===== src/rtl/ram_arb_pkg.sv =====
// Shared types and helpers for the RAM read-port arbiter.
package ram_arb_pkg;

  localparam int unsigned ADDR_W    = 32;
  localparam int unsigned TAG_IDX_W = 4;

  typedef struct packed {
    logic                 vld;
    logic [TAG_IDX_W-1:0] idx;
  } rd_tag_t;

  function automatic int unsigned idx_w(input int unsigned n);
    return (n > 1) ? $clog2(n) : 1;
  endfunction

endpackage


===== src/rtl/ram_read_arbiter_rr_pick.sv =====
// Combinational round-robin picker: first requester at or after ptr, wrapping.
module rr_pick
  import ram_arb_pkg::*;
#(
  parameter int unsigned N  = 4,
  parameter int unsigned IW = idx_w(N)
) (
  input  logic [N-1:0]  req,
  input  logic [IW-1:0] ptr,
  output logic [N-1:0]  gnt,
  output logic [IW-1:0] idx,
  output logic          any
);

  always_comb begin
    int unsigned p;
    int unsigned d;
    int unsigned best_d;
    int unsigned best;
    p      = 32'(ptr);
    d      = 0;
    best_d = N;
    best   = 0;
    // Distance from ptr modulo N; smallest distance wins.
    for (int unsigned i = 0; i < N; i++) begin
      if (req[i]) begin
        d = (i >= p) ? (i - p) : (i + N - p);
        if (d < best_d) begin
          best_d = d;
          best   = i;
        end
      end
    end
    any = (best_d < N);
    gnt = any ? (N'(1) << best) : '0;
    idx = IW'(best);
  end

endmodule


===== src/rtl/ram_read_arbiter.sv =====
// Round-robin arbiter sharing one RAM read port, with tag pipeline for response routing.
module ram_read_arbiter
  import ram_arb_pkg::*;
#(
  parameter int unsigned N_REQ  = 4,
  parameter int unsigned W      = 16,
  parameter int unsigned D      = 1024,
  parameter int unsigned RD_LAT = 1
) (
  input  logic                clk,
  input  logic                rst,
  input  logic [N_REQ-1:0]    req_vld,
  input  logic [N_REQ*32-1:0] req_addr,
  output logic [N_REQ-1:0]    req_rdy,
  output logic [N_REQ-1:0]    rsp_vld,
  output logic [W-1:0]        rsp_data,
  output logic                ram_re,
  output logic [31:0]         ram_read_addr,
  input  logic                ram_dout_vld,
  input  logic [W-1:0]        ram_dout,
  output logic                err_oob,
  output logic                err_sync
);

  localparam int unsigned IDX_W = idx_w(N_REQ);

  logic [IDX_W-1:0] rr_ptr;
  logic [IDX_W-1:0] g;
  logic [N_REQ-1:0] gnt;
  logic             any;
  logic             grant;
  rd_tag_t          tags [RD_LAT];
  rd_tag_t          last;

  rr_pick #(.N(N_REQ), .IW(IDX_W)) u_pick (
    .req (req_vld),
    .ptr (rr_ptr),
    .gnt (gnt),
    .idx (g),
    .any (any)
  );

  // Grant is suppressed while reset is held so every output reads zero.
  assign grant = any & ~rst;
  assign last  = tags[RD_LAT-1];

  always_comb begin
    req_rdy       = grant ? gnt : '0;
    ram_re        = grant;
    ram_read_addr = '0;
    for (int unsigned i = 0; i < N_REQ; i++) begin
      if (grant && gnt[i]) ram_read_addr = req_addr[32*i +: 32];
    end
  end

  always_comb begin
    rsp_vld  = '0;
    rsp_data = '0;
    if (last.vld && ram_dout_vld) begin
      rsp_vld  = N_REQ'(1) << last.idx;
      rsp_data = ram_dout;
    end
  end

  always_ff @(posedge clk or posedge rst) begin
    if (rst) begin
      rr_ptr   <= '0;
      err_oob  <= 1'b0;
      err_sync <= 1'b0;
      for (int unsigned i = 0; i < RD_LAT; i++) tags[i] <= '0;
    end else begin
      if (grant) rr_ptr <= (g == IDX_W'(N_REQ - 1)) ? '0 : g + 1'b1;
      tags[0].vld <= grant;
      tags[0].idx <= TAG_IDX_W'(g);
      for (int unsigned i = 1; i < RD_LAT; i++) tags[i] <= tags[i-1];
      if (grant && (ram_read_addr >= ADDR_W'(D))) err_oob <= 1'b1;
      if (last.vld != ram_dout_vld) err_sync <= 1'b1;
    end
  end

endmodule

===== config.mk =====
export PLATFORM = ihp-sg13g2
export DESIGN_NAME = ram_read_arbiter
export DESIGN_NICKNAME = d
export VERILOG_FILES = /design/src/rtl/ram_arb_pkg.sv /design/src/rtl/ram_read_arbiter_rr_pick.sv /design/src/rtl/ram_read_arbiter.sv
export SDC_FILE = /design/constraint.sdc
export NUM_CORES = 1
export LEC_CHECK = 0
export BUFFER_PORTS_ARGS = -buffer_cell sg13g2_buf_4
export CAP_MARGIN = 0
export CORE_UTILIZATION = 38
export CTS_CLUSTER_SIZE = 7
export DETAILED_ROUTE_END_ITERATION = 10
export PLACE_DENSITY = 0.84
export SYNTH_ARGS = -nofsm -noshare
export SYNTH_HDL_FRONTEND = slang
export SYNTH_SLANG_ARGS = --single-unit

===== constraint.sdc =====
create_clock -name clk -period 1.6 [get_ports clk]
set_input_delay 0.24 -clock clk [delete_from_list [all_inputs] [get_ports clk]]
set_output_delay 0.24 -clock clk [all_outputs]
set_load 0.03 [all_outputs]

## Word-level counts from Yosys, hierarchy flattened

Cells that the tools add are included.

| storage, ports and cells | value |
|---|---|
| register bits | 7 |
| input bits | 151 |
| output and inout bits | 59 |
| word-level logic and storage cells | 60 |

| cells by class | value |
|---|---|
| add/subtract/negate cells | 8 |
| order comparisons | 9 |
| equal/unequal tests | 2 |
| shift-type cells | 2 |
| multiplexer cells | 26 |
| bitwise logic cells | 2 |
| reduce and logical (&&, ||, !) cells | 6 |

Operators by type and width:

| cell | count |
|---|---|
| $mux 32 | 20 |
| $lt 32x32->1 | 3 |
| $lt 32x3->1 const B | 2 |
| $ge 32x11->1 const B | 1 |
| $shl 1x32->4 const A | 1 |
| $mux 16 | 1 |
| $mux 4 | 3 |
| $sub 3x2->4 const A | 3 |
| $logic_and 1x1->1 | 6 |
| $sub 1x2->3 const A | 2 |
| $sub 2x2->3 const A | 2 |
| $ge 1x2->1 const A | 2 |
| $shl 1x2->4 const A | 1 |
| $add 2x1->2 const B | 1 |
| $eq 2x2->1 const B | 1 |
| $ge 2x2->1 const A | 1 |
| $mux 2 | 1 |
| $and 1x1->1 | 1 |
| $mux 1 | 1 |
| $ne 1x1->1 | 1 |
| $not 1->1 | 1 |

## Longest topological paths before layout

Gate-level depths: netlist (run 1).

| logic depth | value |
|---|---|
| depth in word-level cells | 23 |
| depth in mapped cells | 10 |
| gate-level depth less buffers | 7 |

## Modules after synthesis

A second synthesis (run 1) with hierarchy kept.

| second synthesis, totals | value |
|---|---|
| cell total of the unflattened synthesis | 308 |
| area total of the unflattened synthesis | 3316.0 um2 |

Modules (own cells, without submodules):

| module | instances | cells an instance | area an instance (um2) | sequential area each (um2) |
|---|---|---|---|---|
| ram_read_arbiter | 1 | 273 | 2982.2 | 342.9 |
| rr_pick | 1 | 35 | 333.8 | 0.0 |

## Worst setup path after synthesis (run 1)

OpenSTA, ideal clock, no wires.

| timing path | value |
|---|---|
| path type | input -> output |
| start | in rst |
| end | out ram_read_addr[1] |
| data arrival time | 1.393 ns |
| required time | 1.360 ns |
| slack | -0.033 ns |
| stages on the path | 9 |
| buffers on the path | 4 |
| path through | buf_2 -> inv_1 -> buf_1 -> nand2_1 -> a221oi_1 -> buf_2 -> buf_1 -> nand2_1 -> nand3_1 |

| on the way | value |
|---|---|
| cells in the longest elaborated chain, start to end | 7 |
| elaborated cells between the ends (all ways) | 10 |
| those cells by class | mux (4); bitwise (2); reduce/logical (4) |

Ends and longest elaborated chain:

| item | RTL line | source |
|---|---|---|
| from (decl) | ram_read_arbiter.sv:11 | `input logic rst,` |
| $not 1->1 * | ram_read_arbiter.sv:44 | `assign grant = any & ~rst;` |
| $and 1x1->1 * | ram_read_arbiter.sv:44 |  |
| $logic_and 1x1->1 | ram_read_arbiter.sv:52 | `if (grant && gnt[i]) ram_read_addr = req_addr[32*i +: 32];` |
| $mux 32 (3 in a row) | ram_read_arbiter.sv:52 |  |
| $mux 32 * | ram_read_arbiter.sv:52 |  |
| to (decl) | ram_read_arbiter.sv:18 | `output logic [31:0] ram_read_addr,` |

Mark *: on every way between the ends. The rest lies on a longest branch, timed or not.

## Final worst setup path (run 1)

| timing path | value |
|---|---|
| start | reg rr_ptr[0] |
| end | reg err_oob |

| on the way | value |
|---|---|
| cells in the longest elaborated chain, start to end | 23 |
| elaborated cells between the ends (all ways) | 45 |
| those cells by class | add/sub (7); order compare (9); shift (1); mux (22); bitwise (1); reduce/logical (5) |

Ends and longest elaborated chain:

| item | RTL line | source |
|---|---|---|
| from (decl) | ram_read_arbiter.sv:27 | `logic [IDX_W-1:0] rr_ptr;` |
| from (signal assigned) | ram_read_arbiter.sv:72 | `if (grant) rr_ptr <= (g == IDX_W'(N_REQ - 1)) ? '0 : g + 1'b1;` |
| $sub 3x2->4, or another cell as far along | ram_read_arbiter_rr_pick.sv:27 | `d = (i >= p) ? (i - p) : (i + N - p);` |
| $mux 32 | ram_read_arbiter_rr_pick.sv:27 |  |
| $lt 32x3->1 | ram_read_arbiter_rr_pick.sv:28 | `if (d < best_d) begin` |
| $mux 32 | ram_read_arbiter_rr_pick.sv:28 |  |
| $mux 32 | ram_read_arbiter_rr_pick.sv:26 | `if (req[i]) begin` |
| $lt 32x32->1 | ram_read_arbiter_rr_pick.sv:28 |  |
| $mux 32 | ram_read_arbiter_rr_pick.sv:28 |  |
| $mux 32 | ram_read_arbiter_rr_pick.sv:26 |  |
| (+4 left out) | n/a |  |
| $mux 32 | ram_read_arbiter_rr_pick.sv:28 |  |
| $mux 32 | ram_read_arbiter_rr_pick.sv:26 |  |
| $lt 32x3->1 / $shl 1x32->4 (equally long branches) | ram_read_arbiter_rr_pick.sv:34, ram_read_arbiter_rr_pick.sv:35 |  |
| $and 1x1->1 / $mux 4 (equally long branches) | ram_read_arbiter.sv:44, ram_read_arbiter_rr_pick.sv:35 |  |
| $logic_and 1x1->1 | ram_read_arbiter.sv:52 |  |
| $mux 32 (4 in a row) | ram_read_arbiter.sv:52 |  |
| $ge 32x11->1 | ram_read_arbiter.sv:76 | `if (grant && (ram_read_addr >= ADDR_W'(D))) err_oob <= 1'b1;` |
| $logic_and 1x1->1 * | ram_read_arbiter.sv:76 |  |
| to (signal assigned) | ram_read_arbiter.sv:68 | `err_oob <= 1'b0;` |
| to (signal assigned) | ram_read_arbiter.sv:76 |  |
| to (decl) | ram_read_arbiter.sv:21 | `output logic err_oob,` |

Marked as above.
A chain may end at the register's enable or synchronous reset.

==> impl_metrics.yaml, run 1 <==
placed_design:
  postPlaceCellArea_um2: 6280
  place.gp.congestion: 0.657
  portBuffers: 209
  dp_hpwl_um: 13900
  post-place-ws_ps: -118
power_and_ir_drop:
  power.density_nw_per_um2: 318
  power.leakage_nw: 147
  ir_drop_mv: 2.67
detailed_routing:
  via_count: 3696
  avgViaCountPerCell: 6.54
  wl_metal2_um: 9060
  wl_metal4_um: 2110
  postRouteAntennaNets: 0
  dr.pass1.iters: 5
  wl_per_cell_um: 33.9
  wl_um: 19100
  drt_iter0_drc: 326
  wl_metal3_um: 7930
  drc: 0
floorplan:
  rows: 23
  taps: 0
  die_area_um2: 15300
  die_h_um: 124
  core-area_um2: 7680
  ios: 210
  die_w_um: 124
  initial_core_util: 0.390
sta:
  fin_crit_ps: 1810
  rsz0062_at_grt: "true"
  holdWs_ps: 326
  fin_setup_tns_ps: -3120
  slew_headroom: 0.854
  drv_fanout: 0
  finalClockSkew_ps: 1.45
  hold_viol_final: 0
  timing.fmax_mhz: 552
  worstMarginPinSlew_ps: 366
  final.period_utilization: 1.13
  report.final.slew_viol_count: 0
  setup_viol: 26
  postLayoutSetupSlackWorst_ps: -212
clock_network:
  insertion_delay_ps: 160
  cts_root_buffer: "buf_4"
  cts_hold_buf: 0
  cts_tree: "done"
  cts_htree_levels: 1
  clkTransAtPathRegs_ps: 40
  clock_path_buffers: 2
  cts_sinks: 7
  cts_buffers: 3
job:
  drv_cap: 0
global_route:
  grt_max_degree: 9
  grt_pass1_wl_um: 23700
  grt_pass1_vias: 3138
  grt_usage: 0.138
  grt_antenna_before_repair: 0
  grt_remaining_overflow: 0
synthesis:
  syn_area_um2: 2990
  synth.distinct_cells: 28
  synth.avg_cell_area_um2: 10.8
  ys_seq_elements: 7
  synth-seq-area-share: 0.115
  ys_warn_count: 1
  synthCells: 278
  syn_nets: 429
finish:
  final_cell_mix: "200 x buf_4, 58 x buf_1, 33 x nand3_1"
  final_common_cell: "buf_4"
  area_delta_synth_final_pct: 134
  final_nets: 717
  drive_gt1_frac: 0.497
  fin_area_um2: 7010
  antennaDiodeCount: 0
setup_path:
  path_max_fanout: 7
  end_kind: "register"
  crit_arrival_ps: 1830
  cp-start-kind: "register"
  r2r_setup_slack_ps: -210
  crit_type: "register to register"
  crit_required_ps: 1620
run_status:
  status: "finished, violations left"
  violations: "setup timing"
hold_path:
  min_path_type: "primary input to register"
==> synth_stat cells <==
library cell	n	area share
nand2_1	44	0.11
nand3_1	33	0.10
a22oi_1	31	0.11
a221oi_1	21	0.10
inv_1	21	0.038
and2_1	18	0.055
nor3_1	17	0.052
buf_1	10	0.024
buf_2	10	0.030
or4_1	10	0.049
nor2_1	9	0.022
a21oi_1	8	0.024
nor2b_1	8	0.024
o21ai_1	8	0.024
dfrbpq_1	7	0.11
and4_1	3	0.015
buf_8	3	0.024
nand4_1	3	0.011
nor4_1	3	0.011
a21o_1	2	0.0085
nand2b_2	2	0.0097
a21oi_2	1	0.0049
buf_16	1	0.015
mux2_1	1	0.0061
nand2_2	1	0.0036
nand2b_1	1	0.0030
nor2_2	1	0.0036
nor4_2	1	0.0073
==> power breakdown <==
part	switching [mW]	internal, mW
registers	0.0335	0.282
clock network	0.0481	0.0705
logic	0.891	0.906
==> cell families after synthesis <==
group / Yosys count / share of synthesized area
simple gates: 154 / 0.471
buf+inv: 45 / 0.132
flops: 7 / 0.115
compound gates: 71 / 0.276
mux: 1 / 0.00607
==> per-layer routing <==
layer,vias up,GRT usage,share of wire
Metal5,-,0,0.0016
Metal4,8,0.00677,0.11
Metal3,332,0.214,0.41
Metal2,1743,0.350,0.47
Metal1,1613,-,-
==> critical path, stage by stage, from the launching register on <==
cell	delay, ps
dfrbpq_2	210
buf_2	80
nand2_2	60
a21oi_2	160
a221oi_1	180
buf_8	130
buf_2	80
a22oi_1	100
nand3_1	150
buf_1	110
buf_1	70
nor4_1	160
nand4_1	160
==> final timing paths <==
kind,start,to,cells past startpoint
worst max-delay path,rr_ptr[0]$_DFFE_PP0P_,err_oob$_DFFE_PP0P_,12
worst min-delay path,rst,last[4]$_DFF_PP0_,2
worst max register to register,rr_ptr[0]$_DFFE_PP0P_,err_oob$_DFFE_PP0P_,12
worst min register to register,err_sync$_DFFE_PP0P_,err_sync$_DFFE_PP0P_,2
max in group asynchronous,rst,last[4]$_DFF_PP0_,4
min in group asynchronous,rst,rr_ptr[0]$_DFFE_PP0P_,3
==> area by class of cell <==
| class | instances | area [um2] |
|---|---|---|
| timing repair buffer | 307 | 4170 |
| multi-input combinational | 226 | 2340 |
| fill | 200 | 668 |
| sequential | 7 | 347 |
| inverter | 21 | 114 |
| clock buffer | 3 | 43.5 |
| clock inverter | 1 | 5.44 |
==> stage by stage <==
step | std cells | util | total power [mW]
floorplan | 278 | - | 1.07
global placement | 525 | 0.818 | 1.69
detailed placement | 525 | 0.818 | 1.71
CTS | 546 | 0.857 | 1.96
global route | 565 | 0.913 | 2.33
finish | 565 | 0.913 | 2.23
==> what timing repair did <==
action	in CTS	in global routing
setup buffers	17	21
gates resized for setup	23	49
pin swaps	20	45
endpoints found under the setup margin	32	31
==> state kept, by name (all words and copies together), names as in the netlist <==
register  flops
err_oob       1
err_sync      1
last          3
rr_ptr        2
No activity file was read; power rests on OpenSTA's default activity.
==> inputs of run 2 (changes only) <==
- CORE_UTILIZATION: 38 -> 34
- PLACE_DENSITY: 0.84 -> 0.79
- clock period: 1.6 -> 1.5 ns (I/O delays scaled with it)
==> run 2 against run 1 <==
  * The flow still finishes with violations (setup timing)
  * Clock power rose by 7%
  * Sequential cell count unchanged
  * Via count fell by 4.4%
  * Design area increased by 5.7%
  * Hold slack lost 44 ps
  * Largest cell class unchanged
  * Power is 14% higher
  * Global-route usage is 0.29 points lower
  * Non-clock buffer count grew 32
  * Core utilization down 3.5 points
  * First-iteration DRC count shrank 0.92%
  * Die area is 8.4% higher
  * Combinational power increased by 16%
==> impl_metrics.yaml, run 2 (synthesis results as in run 1) <==
finish:
  fin_area_um2: 7410
  fin_cells: 597
  drive_gt1_frac: 0.492
  largest_reg_flops: 3
  area_delta_synth_final_pct: 148
  final_common_cell: "buf_4"
  final_nets: 749
  fin_util: 0.878
  antennaDiodeCount: 0
  final_cell_mix: "197 x buf_4, 74 x buf_1, 40 x buf_8"
setup_path:
  cp-start-kind: "register"
  r2r_start: "rr_ptr[0]$_DFFE_PP0P_"
  crit_arrival_ps: 1460
  path_max_fanout: 7
  crit_type: "register to output port"
  crit_required_ps: 1270
  end_kind: "output port"
  crit_start: "rr_ptr[0]$_DFFE_PP0P_"
detailed_routing:
  via_count: 3533
  avgViaCountPerCell: 5.92
  wl_per_cell_um: 29.8
  drc: 0
  wl_metal4_um: 1260
  wl_um: 17800
  postRouteAntennaNets: 0
  dr.max_layer_used: "Metal5"
  wl_metal3_um: 6900
  drt_iter0_drc: 323
  dr.pass1.iters: 4
  wl_metal2_um: 9610
floorplan:
  core-area_um2: 8450
  ios: 210
  die_h_um: 129
  rows: 24
  die_area_um2: 16600
  die_w_um: 129
  initial_core_util: 0.354
  taps: 0
global_route:
  grt_pass1_vias: 3352
  grt_antenna_before_repair: 0
  grt_usage: 0.135
  grt_max_degree: 9
  grt_pass1_wl_um: 24600
  grt_remaining_overflow: 0
hold_path:
  min_from: "ram_dout_vld"
  min_path_type: "primary input to register"
run_status:
  violations: "setup timing"
  status: "finished, violations left"
clock_network:
  cts_buffers: 3
  insertion_delay_ps: 170
  cts_root_buffer: "buf_4"
  cts_tree: "done"
  cts_htree_levels: 1
  cts_hold_buf: 0
  clkTransAtPathRegs_ps: 40
  cts_sinks: 7
  clock_path_buffers: 2
sta:
  report.final.slew_viol_count: 0
  hold_viol_final: 0
  postLayoutSetupSlackWorst_ps: -186
  timing.fmax_mhz: 593
  worstMarginPinSlew_ps: 215
  finalClockSkew_ps: 3.48
  setup_viol: 34
  fin_crit_ps: 1690
  drv_fanout: 0
  final.period_utilization: 1.12
  rsz0062_at_grt: "true"
  slew_headroom: 0.914
power_and_ir_drop:
  ir_drop_mv: 8.82
  power.density_nw_per_um2: 342
  power.leakage_nw: 166
placed_design:
  place.gp.congestion: 0.569
  place_inst: 552
  portBuffers: 209
  postPlaceCellArea_um2: 6620
  dp_hpwl_um: 14300
job:
  drv_cap: 0
run 2: cell types whose count changed in the layout (fill, tap and decap cells not counted), sizes merged:
cell  before  now
buf      310  342
run 2: worst max-delay path: stages (launching register included):
cell and delay [ps]:
dfrbpq_2 210, nand2b_2 130, a21o_2 200, a221oi_1 200
buf_2 170, buf_2 110, a22oi_1 80, nand3_1 70
buf_4 120
run 2: layer usage:
layer	vias to the layer above	track usage
Metal1	1674	-
Metal2	1665	0.363
Metal3	192	0.190
Metal4	2	0.00977
Metal5	-	0
run 2: timing repair:
item	4_1_cts	5_1_grt
gates resized for setup	55	25
setup buffers	36	16
setup endpoints to repair	37	39
pin swaps	52	33
run 2: worst paths after layout:
| path | to | cells after the start | slack, ps |
|---|---|---|---|
| max | ram_read_addr[9] | 8 | -190 |
| min | err_sync$_DFFE_PP0P_ | 3 | 280 |
| max reg2reg | err_oob$_DFFE_PP0P_ | 12 | -150 |
| min reg2reg | err_sync$_DFFE_PP0P_ | 2 | 310 |
| max in group asynchronous | err_sync$_DFFE_PP0P_ | 4 | 840 |
| min in group asynchronous | err_oob$_DFFE_PP0P_ | 4 | 590 |
run 2: where the power goes:
part	internal [mW]	switching [mW]	total, mW
Combinational	1.11	0.966	2.08
Sequential	0.301	0.0296	0.330
Clock	0.0752	0.0522	0.127
run 2: area by class of cell:
cell class                      count  area [um2]
Sequential cell                     7         347
Multi-Input combinational cell    226        2330
Clock inverter                      1        5.44
Inverter                           21         114
Timing Repair Buffer              339        4580
Fill cell                         298        1030
Clock buffer                        3        43.5
run 2: per-stage QoR:
step | total power, mW | TNS (ps) | hold WS, ps | setup WS [ps]
after floorplan | 1.15 | -51.1 | 315 | -51.1
after global placement | 1.92 | -531 | 300 | -95.8
after detailed placement | 1.94 | -1040 | 309 | -154
after CTS | 2.37 | -2380 | 279 | -119
after global routing | 2.68 | -6620 | 289 | -280
final | 2.54 | -3990 | 282 | -186
==> inputs of run 3 (changes only) <==
- CELL_PAD_IN_SITES_DETAIL_PLACEMENT: default -> 0
- CELL_PAD_IN_SITES_GLOBAL_PLACEMENT: default -> 1
- CORE_UTILIZATION: 34 -> 22
- PLACE_DENSITY: 0.79 -> 0.81
==> run 3 against run 2 <==
  * The run still ends with setup timing unresolved
  * Power grew 0.33%
  * Hold slack better by 9.3 ps
  * Non-clock buffer count increased by 10
  * Design area increased by 2.7%
  * Critical path type unchanged
  * Die area increased by 39%
  * Core utilization fell by 30 points
  * Setup slack worse by 35 ps
  * Clock skew is 1.1 ps lower
  * Highest routed layer is now Metal4
  * Routed wire length decreased by 3.7%
  * Final cell count increased by 1.7%
  * Sequential cell count unchanged
  * Via count is 5.3% lower
==> impl_metrics.yaml, run 3 (synthesis results as in run 1) <==
finish:
  final_nets: 759
  drive_gt1_frac: 0.470
  fin_util: 0.578
  area_delta_synth_final_pct: 155
  final_cell_mix: "203 x buf_4, 88 x buf_1, 39 x nand2_1"
  antennaDiodeCount: 0
  largest_reg_flops: 3
  final_common_cell: "buf_4"
clock_network:
  clkTransAtPathRegs_ps: 40
  cts_sinks: 7
  cts_hold_buf: 0
  clock_path_buffers: 2
  cts_htree_levels: 1
  insertion_delay_ps: 160
  cts_buffers: 3
  cts_root_buffer: "buf_4"
  cts_tree: "done"
detailed_routing:
  dr.pass1.iters: 4
  wl_um: 17100
  wl_per_cell_um: 28.2
  postRouteAntennaNets: 0
  drt_iter0_drc: 191
  avgViaCountPerCell: 5.51
  via_count: 3345
  drc: 0
global_route:
  grt_remaining_overflow: 0
  grt_antenna_before_repair: 0
  grt_max_degree: 9
  grt_pass1_vias: 3223
  grt_usage: 0.0932
  grt_pass1_wl_um: 24400
floorplan:
  taps: 0
  core-area_um2: 13200
  die_w_um: 152
  die_h_um: 152
  ios: 210
  rows: 30
  die_area_um2: 23000
  initial_core_util: 0.227
hold_path:
  min_path_type: "primary input to register"
  hold_end: "err_sync$_DFFE_PP0P_"
  min_from: "ram_dout_vld"
  holdPathStages: 3
setup_path:
  slowest_stage: "a221oi_1"
  path_delay_family: "buffers and inverters"
  crit_buf_inv: 5
  crit_type: "register to output port"
  cp-start-kind: "register"
  r2r_start: "rr_ptr[0]$_DFFE_PP0P_"
  path_max_fanout: 8
  critPathMaxStageDelay_ps: 210
  r2r_setup_slack_ps: -160
  crit_required_ps: 1270
  rr_worst_depth: 10
  cp_common_cell: "buf_16"
  cp_cell_sequence: "nand2b_2 -> a21o_1 -> buf_2 -> a221oi_1 -> buf_8 -> buf_16 -> buf_16 -> a22oi_1 -> nand3_1 -> buf_4"
  end_kind: "output port"
  crit_arrival_ps: 1500
  r2r-end: "err_oob$_DFFE_PP0P_"
sta:
  drv_fanout: 0
  postLayoutSetupSlackWorst_ps: -221
  timing.fmax_mhz: 581
  fin_setup_tns_ps: -5300
  finalClockSkew_ps: 2.39
  setup_viol: 34
  report.final.slew_viol_count: 0
  hold_viol_final: 0
  slew_headroom: 0.868
  fin_crit_ps: 1720
  final.period_utilization: 1.15
  rsz0062_at_grt: "true"
  worstMarginPinSlew_ps: 331
run_status:
  violations: "setup timing"
  status: "finished, violations left"
power_and_ir_drop:
  power.leakage_nw: 438
  p_switching_mw: 1.02
  power.density_nw_per_um2: 334
  clkPwrFrac: 0.047
  p_total_mw: 2.54
  switching_share: 0.401
  intPower_mw: 1.52
  combPwrFrac: 0.824
  ir_drop_mv: 10.2
  seqPwrFrac: 0.129
placed_design:
  portBuffers: 209
  dp_hpwl_um: 14400
  place.gp.congestion: 0.603
job:
  drv_cap: 0
-- run 3: what timing repair did --
item | CTS | global route
gates cloned | 0 | 0
endpoints found under the hold margin | 0 | 0
pin swaps | 46 | 43
setup endpoints to repair | 37 | 37
setup buffers | 29 | 16
resized for setup | 48 | 19
-- run 3: through the flow --
step,std cells,setup WS [ps],hold WS [ps],cell area [um2]
after floorplan,278,-51.1,315,3040
final,607,-221,291,7620
after detailed placement,560,-197,286,6710
after global placement,560,-183,278,6710
after CTS,592,-183,288,7380
after global routing,607,-301,313,7620
-- run 3: metal layers --
metal,up-vias,part of all wire,GRT usage,wire length [um]
Metal5,-,0,0,0
Metal4,0,0.028,0,478
Metal3,107,0.40,0.133,6920
Metal2,1539,0.57,0.256,9710
Metal1,1699,-,-,-
-- run 3: worst max path at each step --
stage / startpoint / end / slack (ps) / cells past startpoint
after CTS: rr_ptr[0]$_DFFE_PP0P_ / ram_read_addr[1] / -180 / 10
after floorplan: req_vld[2] / err_oob$_DFFE_PP0P_ / -50 / 10
final: rr_ptr[0]$_DFFE_PP0P_ / ram_read_addr[4] / -220 / 10
after global placement: req_vld[0] / err_oob$_DFFE_PP0P_ / -180 / 10
after detailed placement: req_vld[0] / err_oob$_DFFE_PP0P_ / -200 / 10
after global routing: rr_ptr[0]$_DFFE_PP0P_ / ram_read_addr[4] / -300 / 10
-- run 3: final cells by class --
type                            count  area (um2)
Multi-Input combinational cell    226        2320
Timing Repair Buffer              349        4780
Sequential cell                     7         347
Clock buffer                        3        43.5
Inverter                           21         114
Clock inverter                      1        5.44
Fill cell                         736        5560
-- run 3: tightest hold or removal path: cells and delay by family --
family	cells	cell delay, ps
AOI/OAI and AO/OA	1	70
and+or+nand+nor	1	60
buffers and inverters	1	60
-- run 3: power by group through the flow --
stage / registers [mW] / logic (mW) / clock network, mW
after global routing: 0.332 / 2.22 / 0.128
final: 0.327 / 2.10 / 0.120
after floorplan: 0.320 / 0.829 / 0
after CTS: 0.326 / 1.97 / 0.120
after detailed placement: 0.333 / 1.66 / 0
after global placement: 0.333 / 1.63 / 0
